===== src/rtl/csa_pkg.sv =====
// Shared types and helpers for the carry-save accumulator.
package csa_pkg;

  localparam int unsigned MAX_BUS_W  = 4096;
  localparam int unsigned MAX_WORD_W = 256;

  typedef enum logic [1:0] {
    IDLE    = 2'd0,
    ACCUM   = 2'd1,
    RESOLVE = 2'd2,
    HOLD    = 2'd3
  } state_t;

  // Accumulator width: enough headroom for nops*max_beats full-scale words.
  function automatic int unsigned acc_width(input int unsigned dw,
                                            input int unsigned nops,
                                            input int unsigned max_beats);
    return dw + $clog2(nops * max_beats);
  endfunction

  function automatic int unsigned cnt_width(input int unsigned max_beats);
    return $clog2(max_beats + 1);
  endfunction

  // Extract operand k (dw bits wide) from a packed beat, zero-extended.
  function automatic logic [MAX_WORD_W-1:0] unpack_word(input logic [MAX_BUS_W-1:0] data,
                                                        input int unsigned k,
                                                        input int unsigned dw);
    logic [MAX_BUS_W-1:0] mask;
    mask = (MAX_BUS_W'(1) << dw) - MAX_BUS_W'(1);
    return MAX_WORD_W'((data >> (k * dw)) & mask);
  endfunction

endpackage


===== src/rtl/csa_row.sv =====
// One 3:2 compressor row: three W-bit addends in, sum and shifted carry out.
module csa_row #(
  parameter int unsigned W = 8
) (
  input  logic [W-1:0] a,
  input  logic [W-1:0] b,
  input  logic [W-1:0] d,
  output logic [W-1:0] s,
  output logic [W-1:0] c
);

  logic [W-1:0] maj;

  assign s   = a ^ b ^ d;
  assign maj = (a & b) | (a & d) | (b & d);
  assign c   = maj << 1;

endmodule


===== src/rtl/csa_accum.sv =====
// Multi-operand accumulator holding its running total in carry-save form.
// Optional overflow flag port out_ovf is enabled by defining CSA_ACC_OVF_EN.
module csa_accum
  import csa_pkg::*;
#(
  parameter  int unsigned DW        = 32,
  parameter  int unsigned NOPS      = 4,
  parameter  int unsigned MAX_BEATS = 16,
  localparam int unsigned AW        = acc_width(DW, NOPS, MAX_BEATS),
  localparam int unsigned CW        = cnt_width(MAX_BEATS)
) (
  input  logic               clk,
  input  logic               rst_n,
  input  logic               in_valid,
  output logic               in_ready,
  input  logic [NOPS*DW-1:0] in_data,
  input  logic               in_last,
  output logic               out_valid,
  input  logic               out_ready,
  output logic [AW-1:0]      out_sum,
  output logic [CW-1:0]      out_beats
`ifdef CSA_ACC_OVF_EN
  ,
  output logic               out_ovf
`endif
);

  localparam logic [CW-1:0] CNT_MAX = {CW{1'b1}};

  state_t         state_q;
  logic [AW-1:0]  acc_s;
  logic [AW-1:0]  acc_c;
  logic [CW-1:0]  cnt_q;
  logic           accept;

  logic [AW-1:0]  s_chain [NOPS+1];
  logic [AW-1:0]  c_chain [NOPS+1];

  assign accept     = in_valid && in_ready;
  assign s_chain[0] = acc_s;
  assign c_chain[0] = acc_c;

  // Each row folds one operand into the redundant pair; no carry ripples.
  for (genvar k = 0; k < NOPS; k++) begin : g_tree
    logic [AW-1:0] op;
    assign op = AW'(unpack_word(MAX_BUS_W'(in_data), k, DW));
    csa_row #(.W(AW)) u_row (
      .a (s_chain[k]),
      .b (c_chain[k]),
      .d (op),
      .s (s_chain[k+1]),
      .c (c_chain[k+1])
    );
  end

`ifdef CSA_ACC_OVF_EN
  logic ovf_q;

  // Sticky: a beat arrived after MAX_BEATS had already been taken.
  always_ff @(posedge clk or negedge rst_n) begin
    if (!rst_n) begin
      ovf_q   <= 1'b0;
      out_ovf <= 1'b0;
    end else begin
      if (accept && (cnt_q >= CW'(MAX_BEATS))) ovf_q <= 1'b1;
      if (state_q == RESOLVE) out_ovf <= ovf_q;
      if (state_q == HOLD && out_valid && out_ready) begin
        ovf_q   <= 1'b0;
        out_ovf <= 1'b0;
      end
    end
  end
`endif

  // Job control, redundant accumulator and registered result.
  always_ff @(posedge clk or negedge rst_n) begin
    if (!rst_n) begin
      state_q   <= IDLE;
      acc_s     <= '0;
      acc_c     <= '0;
      cnt_q     <= '0;
      in_ready  <= 1'b0;
      out_valid <= 1'b0;
      out_sum   <= '0;
      out_beats <= '0;
    end else begin
      unique case (state_q)
        IDLE, ACCUM: begin
          in_ready <= 1'b1;
          if (accept) begin
            acc_s <= s_chain[NOPS];
            acc_c <= c_chain[NOPS];
            cnt_q <= (cnt_q == CNT_MAX) ? cnt_q : cnt_q + CW'(1);
            if (in_last) begin
              state_q  <= RESOLVE;
              in_ready <= 1'b0;
            end else begin
              state_q  <= ACCUM;
            end
          end
        end
        RESOLVE: begin
          out_sum   <= acc_s + acc_c;
          out_beats <= cnt_q;
          state_q   <= HOLD;
        end
        HOLD: begin
          if (!out_valid) begin
            out_valid <= 1'b1;
          end else if (out_ready) begin
            out_valid <= 1'b0;
            acc_s     <= '0;
            acc_c     <= '0;
            cnt_q     <= '0;
            in_ready  <= 1'b1;
            state_q   <= IDLE;
          end
        end
        default: state_q <= IDLE;
      endcase
    end
  end

endmodule


===== config.mk =====
export PLATFORM = asap7
export DESIGN_NAME = csa_accum
export DESIGN_NICKNAME = d
export VERILOG_FILES = /design/src/rtl/csa_pkg.sv /design/src/rtl/csa_row.sv /design/src/rtl/csa_accum.sv
export SDC_FILE = /design/constraint.sdc
export NUM_CORES = 1
export LEC_CHECK = 0
export ABC_AREA = 1
export BUFFER_PORTS_ARGS = -buffer_cell BUFx2_ASAP7_75t_R
export CAP_MARGIN = 10
export CORE_UTILIZATION = 35
export CORNER = BC
export DETAILED_ROUTE_END_ITERATION = 16
export PLACE_DENSITY = 0.55
export SETUP_SLACK_MARGIN = 15.0
export SYNTH_ARGS = -nofsm -noshare
export SYNTH_HDL_FRONTEND = slang
export SYNTH_SLANG_ARGS = --single-unit

===== constraint.sdc =====
# times in ps, capacitances in fF
create_clock -name clk -period 640 [get_ports clk]
set_clock_uncertainty 20 [all_clocks]
set_input_delay 64 -clock clk [delete_from_list [all_inputs] [get_ports clk]]
set_output_delay 64 -clock clk [all_outputs]
set_load 1 [all_outputs]

==> results.yml, run 1 <==
outcome:
  run_status: "completed"
grt:
  grt-ovfl-total: 0
  grt_max_degree: 75
  grt.total_usage_pct: 8.07
  grt_pass1_vias: 11700
  grt_pass1_wl_um: 6030
route:
  drtIter0Drc: 212
  routed.top_layer: "M5"
  drc: 0
  m3_length_um: 1860
  wl_m4_um: 272
  vias_per_cell: 6.42
  num_vias: 12000
  ant_nets: 0
  first_pass_iters: 4
  m2_length_um: 1530
  wl_per_cell_um: 2.03
  drt-total-wl_um: 3790
synthesis:
  synth_async_sr_flop_share_pct: 100
  synth_warnings: 1
  synth_area_leaders: "DFFASRHQNx1 28%, FAx1 11%, INVx1 9.5%, XOR2x2 9.2%, NOR2x1 5.0%"
  synth-seq-cells: 127
  synth_comb_area_leader: "compound AO/OA/AOI/OAI gates"
  synthXorXnorAreaFrac_pct: 11.9
  synth_cells: 1399
  synth_most_common_cell: "INVx1"
  synth.avg_cell_area_um2: 0.124
  ys_types: 35
  synth_top_area_share_pct: 27.6
  yosysTopAreaCell: "DFFASRHQNx1"
  synth-compound-area-share_pct: 20.3
  synth_simple_gate_area_share_pct: 14.4
  synth_fa_ha_area_share_pct: 13.6
  ys.flop_type: "DFFASRHQNx1"
  syn_area_um2: 174
  ys_seq_area_share_pct: 27.6
  netlist_top_cells_count: "379 x INVx1, 127 x DFFASRHQNx1, 100 x XOR2x2"
floorplanning:
  pin_count: 178
  initial_utilization_pct: 35.4
  die_y_um: 24.3
  coreArea_um2: 493
  fp-row-count: 82
  die_x_um: 24.3
  dieArea_um2: 591
job:
  maxCapViolations: 0
final_layout:
  antenna_cells: 0
  fin_nets: 1919
  area_growth_pct: 15.8
  fillers: 2643
  drive_above_1_share_pct: 28.2
placement:
  hpwl_um: 3170
  portBuffers: 177
  gp_congestion: 0.571
setup_path:
  arrival_ps: 453
  critical_path_peak_fanout: 48
  rrSetupSlack_ps: 219
  crit_path_start_kind: "flip-flop"
  r2r-end: "acc_c[26]"
  crit_path_end: "acc_c[26]"
  required_ps: 672
  reg2reg_depth: 6
  critPathKind: "flip-flop to flip-flop"
  end_kind: "flip-flop"
  crit_start: "state_q[0]"
  worstReg2RegStart: "state_q[0]"
timing:
  maxSlewHeadroom_pct: 25.2
  worst_pin_slew_ps: 239
  rsz0062_at_grt: "false"
  finalSetupTns_ps: 0
  period_share_pct: 65.8
  drv_slew: 0
  layout_min_cycle_time_ps: 421
  fmax_ghz: 2.37
  setup_viol: 0
  hold_viol: 0
clocking:
  ctsResizeCount: 0
  cts_tree: "built"
  numClockSinks: 127
  root_buffer: "BUFx8"
  clk_pin_slew_ps: 11
  cts.path.max_buffers: 2
  cts_setup_buffers: 0
  clkLatencyLatePin_ps: 61
  hold_buffers: 0
  cts_buffers: 17
  cts.htree.levels: 4
min_path:
  hp-class: "input port to flip-flop"
  hold_depth: 3
[per-stage QoR]
step / cells / hold slack [ps] / instance area (um2) / util (%) / setup slack [ps]
after CTS: 1867 / 1.66 / 202 / 41.0 / 224
after floorplan: 1525 / 16.9 / 180 / - / 314
after global placement: 1835 / 18.2 / 195 / 39.5 / 234
after global routing: 1867 / 1.52 / 202 / 41.0 / 206
after detailed placement: 1835 / 18.8 / 195 / 39.5 / 228
final: 1867 / 3.60 / 202 / 41.0 / 219
[kinds of logic (layout without fill, tap and decap cells)]
kind of cell    count (synthesis)  after routing
other cells                     1            127
xor+xnor                      128            128
flops                         127            127
fa+ha+maj                     127            127
buf+inv                       439            617
compound gates                316            316
simple gates                  261            261
[layout by cell type, fill, tap and decap left out, drive strengths merged, types with 8 or more instances in the layout]
master	count
AND2	38
AND3	8
AO21	75
AO32	48
AOI21	68
BUF	202
DFFASRHQN	127
FA	96
INV	415
MAJ	31
NAND2	81
NOR2	111
NOR3	11
OA21	20
OAI21	74
OAI22	30
OR2	10
TIEHI	127
XNOR2	25
XOR2	103
[critical path, stage by stage, from the launching register on]
cell	delay, ps
DFFASRHQNx1	83
INVx2	19
NOR2x2	42
AO21x1	38
NOR2x2	62
INVx2	77
AO32x1	48
[flip-flops by register name, indices dropped and copies added, names as in the netlist]
| register | cells |
|---|---|
| acc_s | 38 |
| out_beats | 5 |
| state_q | 2 |
| out_valid | 1 |
| acc_c | 37 |
| out_sum | 38 |
| cnt_q | 5 |
| in_ready | 1 |
[routing by layer]
metal,up-vias,GRT usage (%)
M7,-,0
M6,0,0
M5,0,2.03
M4,128,2.13
M3,530,16.2
M2,6811,19.1
M1,4513,-
[cell type report]
cell class	instances	area (um2)	area share, %
clock inverter	10	0.904	0.448
clock buffer	22	6.25	3.10
multi-input combinational	832	105	51.9
timing repair buffer	180	13.2	6.53
sequential	127	48.1	23.9
tie	127	5.55	2.75
tap	164	4.78	2.37
inverter	405	18.2	9.00
[worst min path at each step]
stage	start	to	slack, ps
floorplan	out_sum[15]	out_sum[15]	17
global placement	out_sum[21]	out_sum[21]	18
detailed placement	out_sum[16]	out_sum[16]	19
CTS	in_last	state_q[0]	2
global route	in_last	state_q[0]	2
finish	in_last	state_q[0]	4
Power of run 1 is not shown: default switching activity piles up to over one toggle a cycle in this logic, so the estimate is an artifact.
==> run 2, diff against run 1 <==
==> constraint.sdc (replaced) <==
# times in ps, capacitances in fF
create_clock -name clk -period 442 [get_ports clk]
set_clock_uncertainty 20 [all_clocks]
set_input_delay 44.2 -clock clk [delete_from_list [all_inputs] [get_ports clk]]
set_output_delay 44.2 -clock clk [all_outputs]
set_load 1 [all_outputs]
==> results.yml, run 2 (synthesis gave the netlist of run 1 again) <==
floorplanning:
  dieArea_um2: 591
  fp-row-count: 82
  pin_count: 178
  coreArea_um2: 493
  initial_utilization_pct: 35.4
  die_x_um: 24.3
  die_y_um: 24.3
min_path:
  hp-class: "input port to flip-flop"
  hold_depth: 5
timing:
  holdWs_ps: 2.97
  maxSlewHeadroom_pct: 28.5
  layout_min_cycle_time_ps: 356
  setup_viol: 0
  rsz0062_at_grt: "false"
  worst_pin_slew_ps: 229
  drv_slew: 0
  finalSetupTns_ps: 0
  fmax_ghz: 2.81
  hold_viol: 0
  period_share_pct: 80.6
setup_path:
  end_kind: "flip-flop"
  required_ps: 476
  critical_path_peak_fanout: 48
  critPathSlowestCell: "DFFASRHQNx1"
  cp_cell_sequence: "NOR2x1, AO21x1, NOR2x2, INVx2, AO32x1"
  critPathKind: "flip-flop to flip-flop"
  reg2reg_depth: 5
  crit_path_start_kind: "flip-flop"
  max_stage_delay_ps: 84
  arrival_ps: 391
clocking:
  cts.path.max_buffers: 2
  root_buffer: "BUFx8"
  clk_pin_slew_ps: 13
  cts_buffers: 17
  cts_tree: "built"
  numClockSinks: 127
  cts.htree.levels: 4
  clkLatencyLatePin_ps: 64
route:
  vias_per_cell: 6.30
  drtIter0Drc: 288
  first_pass_iters: 3
  num_vias: 12100
  drc: 0
  drt-total-wl_um: 3800
  wl_per_cell_um: 1.98
  ant_nets: 0
placement:
  postPlaceCellArea_um2: 195
  gp_congestion: 0.566
  portBuffers: 177
  hpwl_um: 3160
grt:
  grt_max_degree: 65
  use_m3_pct: 16.4
  grt_pass1_vias: 12000
  grt_util_m4_pct: 1.96
  m2_usage_pct: 19.4
  grt_pass1_wl_um: 6080
  top_usage_layer: "M2"
  grt-ovfl-total: 0
  grt.total_usage_pct: 8.18
final_layout:
  fin_util_pct: 41.9
  layout_commonest_cell: "INVx1"
  fillers: 2624
  fin_nets: 1975
  reg.largest.list: "acc_s: 38 flops, out_sum: 38 flops, acc_c: 37 flops"
  final_area_um2: 206
  antenna_cells: 0
  drive_above_1_share_pct: 30.5
  area_growth_pct: 18.4
  mostFrequentLayoutCells: "379 x INVx1, 231 x BUFx2, 127 x DFFASRHQNx1, 127 x TIEHIx1, 100 x XOR2x2"
job:
  maxCapViolations: 0
outcome:
  run_status: "completed"
## run 2: final timing paths
check | from | to | slack (ps)
setup / recovery | state_q[0] | acc_s[14] | 86
hold / removal | in_data[100] | acc_s[4] | 3
setup reg to reg | state_q[0] | acc_s[14] | 86
hold reg to reg | out_sum[21] | out_sum[21] | 18
max in group asynchronous | rst_n | out_beats[1] | 328
min in group asynchronous | rst_n | out_sum[20] | 11
## run 2: area by class of cell
class	instances	area (um2)	share of cell area [%]
tap	164	4.78	2.32
clock buffer	26	6.87	3.33
multi-input combinational	832	105	50.8
timing repair buffer	236	17.4	8.43
inverter	405	18.2	8.80
clock inverter	6	0.510	0.248
tie	127	5.55	2.69
sequential	127	48.1	23.4
## run 2: routing by layer
metal	vias to the layer above	wire (um)
M4	121	240
M2	6868	1570
M3	506	1860
M6	0	0
M7	-	0
M1	4629	-
M5	0	133
## run 2: repair_timing
action / 4_1_cts / 5_1_grt
resized for setup: 0 / 0
hold buffers: 52 / 0
endpoints found under the hold margin: 93 / 0
setup buffers: 0 / 0
## run 2: worst max-delay path: cells and delay by family, from the launching register on
kind	cells	cell delay [ps]
DFF	1	84
and+or+nand+nor	2	78
buffers and inverters	1	59
AOI/OAI and AO/OA	2	80
## run 2: metrics by stage
stage / instances / setup WS, ps
after floorplan: 1525 / 126
after global placement: 1839 / 101
after detailed placement: 1839 / 97.1
after CTS: 1923 / 95.0
after global routing: 1923 / 72.0
final: 1923 / 85.8
Power of run 2 is left out for the same reason.
==> run 3, diff against run 2 <==
--- a/config.mk
+++ b/config.mk
@@ -5,7 +5,7 @@
 export SDC_FILE = /design/constraint.sdc
 export NUM_CORES = 1
 export LEC_CHECK = 0
-export ABC_AREA = 1
+export ABC_AREA = 0
 export BUFFER_PORTS_ARGS = -buffer_cell BUFx2_ASAP7_75t_R
 export CAP_MARGIN = 10
 export CORE_UTILIZATION = 35
==> constraint.sdc (replaced) <==
# times in ps, capacitances in fF
create_clock -name clk -period 360 [get_ports clk]
set_clock_uncertainty 20 [all_clocks]
set_input_delay 36 -clock clk [delete_from_list [all_inputs] [get_ports clk]]
set_output_delay 36 -clock clk [all_outputs]
set_load 1 [all_outputs]
==> results.yml, run 3 <==
outcome:
  run_status: "completed"
route:
  ant_nets: 0
  num_vias: 11500
  vias_per_cell: 6.60
  wl_per_cell_um: 2.11
  drtIter0Drc: 217
  drc: 0
  drt-total-wl_um: 3660
  first_pass_iters: 4
timing:
  hold_viol: 0
  setup_viol: 0
  holdWs_ps: 2.46
  rsz0062_at_grt: "false"
  layout_min_cycle_time_ps: 323
  drv_slew: 0
  fmax_ghz: 3.10
  period_share_pct: 89.7
  worst_pin_slew_ps: 205
  maxSlewHeadroom_pct: 36.0
  finalSetupTns_ps: 0
grt:
  grt_pass1_wl_um: 5840
  grt.total_usage_pct: 8.27
  grt_pass1_vias: 11200
  grt_max_degree: 115
  top_usage_layer: "M2"
  use_m3_pct: 16.2
  grt-ovfl-total: 0
  m2_usage_pct: 19.4
  grt_util_m4_pct: 2.72
floorplanning:
  dieArea_um2: 550
  coreArea_um2: 456
  initial_utilization_pct: 35.3
  pin_count: 178
  die_x_um: 23.4
  die_y_um: 23.4
  fp-row-count: 79
synthesis:
  ys_types: 40
  syn_area_um2: 161
  synth_warnings: 1
  ys.flop_type: "DFFASRHQNx1"
  synth_area_leaders: "DFFASRHQNx1 30%, FAx1 12%, XNOR2x2 8.3%, INVx1 8.0%, XOR2x2 5.6%"
  netlist_top_cells_count: "295 x INVx1, 127 x DFFASRHQNx1, 96 x FAx1"
  synth_cells: 1195
  yosysTopAreaCell: "DFFASRHQNx1"
  synth-seq-cells: 127
  synth_top_area_share_pct: 29.9
  synth.avg_cell_area_um2: 0.135
  ys_seq_area_share_pct: 29.9
  synth_most_common_cell: "INVx1"
  synth_async_sr_flop_share_pct: 100
final_layout:
  antenna_cells: 0
  seq_area_um2: 48.1
  fin_nets: 1797
  layout_commonest_cell: "INVx1"
  area_growth_pct: 21.5
  stdcell_count: 1738
  mostFrequentLayoutCells: "295 x INVx1, 253 x BUFx2, 127 x DFFASRHQNx1, 127 x TIEHIx1, 96 x FAx1"
  reg.largest.list: "acc_s: 38 flops, out_sum: 38 flops, acc_c: 37 flops"
  final_area_um2: 196
  fillers: 2406
  multi_input_area_um2: 96.9
  drive_above_1_share_pct: 41.1
setup_path:
  critPathSlowestCell: "DFFASRHQNx1"
  cp_top_family: "simple AND/OR/NAND/NOR gates"
  crit_buf_inv: 0
  critPathKind: "flip-flop to flip-flop"
  required_ps: 392
  critical_path_peak_fanout: 5
  arrival_ps: 355
  cp_cell_sequence: "NOR2x1, FAx1, MAJx2, MAJx2, OR3x1, AO21x1, AO21x1, AND3x1, OR4x1, OA211x2"
  crit_start: "acc_s[1]"
  crit_path_start_kind: "flip-flop"
  worstReg2RegStart: "acc_s[1]"
  max_stage_delay_ps: 61
  end_kind: "flip-flop"
power:
  power.density_nw_per_um2: 35200
  ir_worst_vdd_mv: 8.67
  power.leakage_nw: 112
  p_total_mw: 6.89
min_path:
  worstHoldStart: "in_data[115]"
  hp-class: "input port to flip-flop"
placement:
  post-place-cells: 1633
  postPlaceCellArea_um2: 183
  hpwl_um: 2860
  gp_congestion: 0.542
  portBuffers: 177
clocking:
  numClockSinks: 127
  cts.htree.levels: 4
  ctsResizeCount: 0
  clk_pin_slew_ps: 10
  cts_setup_buffers: 0
  cts_buffers: 17
  root_buffer: "BUFx8"
  cts.path.max_buffers: 2
  cts_tree: "built"
  clkLatencyLatePin_ps: 61
job:
  maxCapViolations: 0
[run 3: stage by stage]
stage	worst slack, ps	utilization [%]
after floorplan	45.4	-
after global placement	39.6	40.1
after detailed placement	36.2	40.1
after CTS	35.6	42.9
after global routing	26.1	42.9
final	37.1	42.9
[run 3: kinds of logic (layout without fill, tap and decap cells)]
group           Yosys count  after routing  share of synthesized area (%)
buf+inv                 336            595                           9.93
flops                   127            127                           29.9
fa+ha+maj               159            159                           17.3
compound gates          254            254                           18.4
xor+xnor                142            142                           14.2
simple gates            176            176                           10.2
other cells               1            127                         0.0272
[run 3: per-layer routing]
layer | routed length [um] | vias up
M6 | 0 | 0
M3 | 1750 | 560
M2 | 1490 | 6531
M4 | 303 | 115
M7 | 0 | -
M5 | 118 | 0
M1 | - | 4260
[run 3: worst register-to-register path, stage delays in order (launching register included)]
cell and delay [ps]:
DFFASRHQNx1 61, NOR2x1 17, FAx1 22, MAJx2 26, MAJx2 24, OR3x1 26, AO21x1 21, AO21x1 18
AND3x1 23, OR4x1 30, OA211x2 27
[run 3: final timing paths]
path                                      to  slack (ps)  cells past startpoint
worst max register to register   out_sum[37]          37                     10
worst min register to register     out_valid          20                      1
worst max-delay path             out_sum[37]          37                     10
max in group asynchronous          acc_c[12]         245                      5
min in group asynchronous       out_beats[4]           7                      5
worst min-delay path               acc_s[19]           2                      4
[run 3: what timing repair did]
action / in CTS / in global routing
endpoints found under the hold margin: 77 / 0
hold buffers: 74 / 0
setup endpoints to repair: 0 / 0
[run 3: power by group]
| part | switching (mW) | internal, mW | total, mW |
|---|---|---|---|
| sequential | 0.304 | 0.849 | 1.15 |
| clock | 0.253 | 0.567 | 0.820 |
| combinational | 2.25 | 2.66 | 4.91 |
[run 3: layout make-up]
class                   instances  share of cell area (%)
multi-input cells             731                    49.5
flip-flops and latches        127                    24.6
repair buffers                269                    10.3
inverters                     295                    6.60
clock buffers                  29                    3.72
tie cells                     127                    2.84
well taps                     158                    2.36
clock inverters                 2                  0.0820
Note: power is estimated with default switching activity, not from simulation.
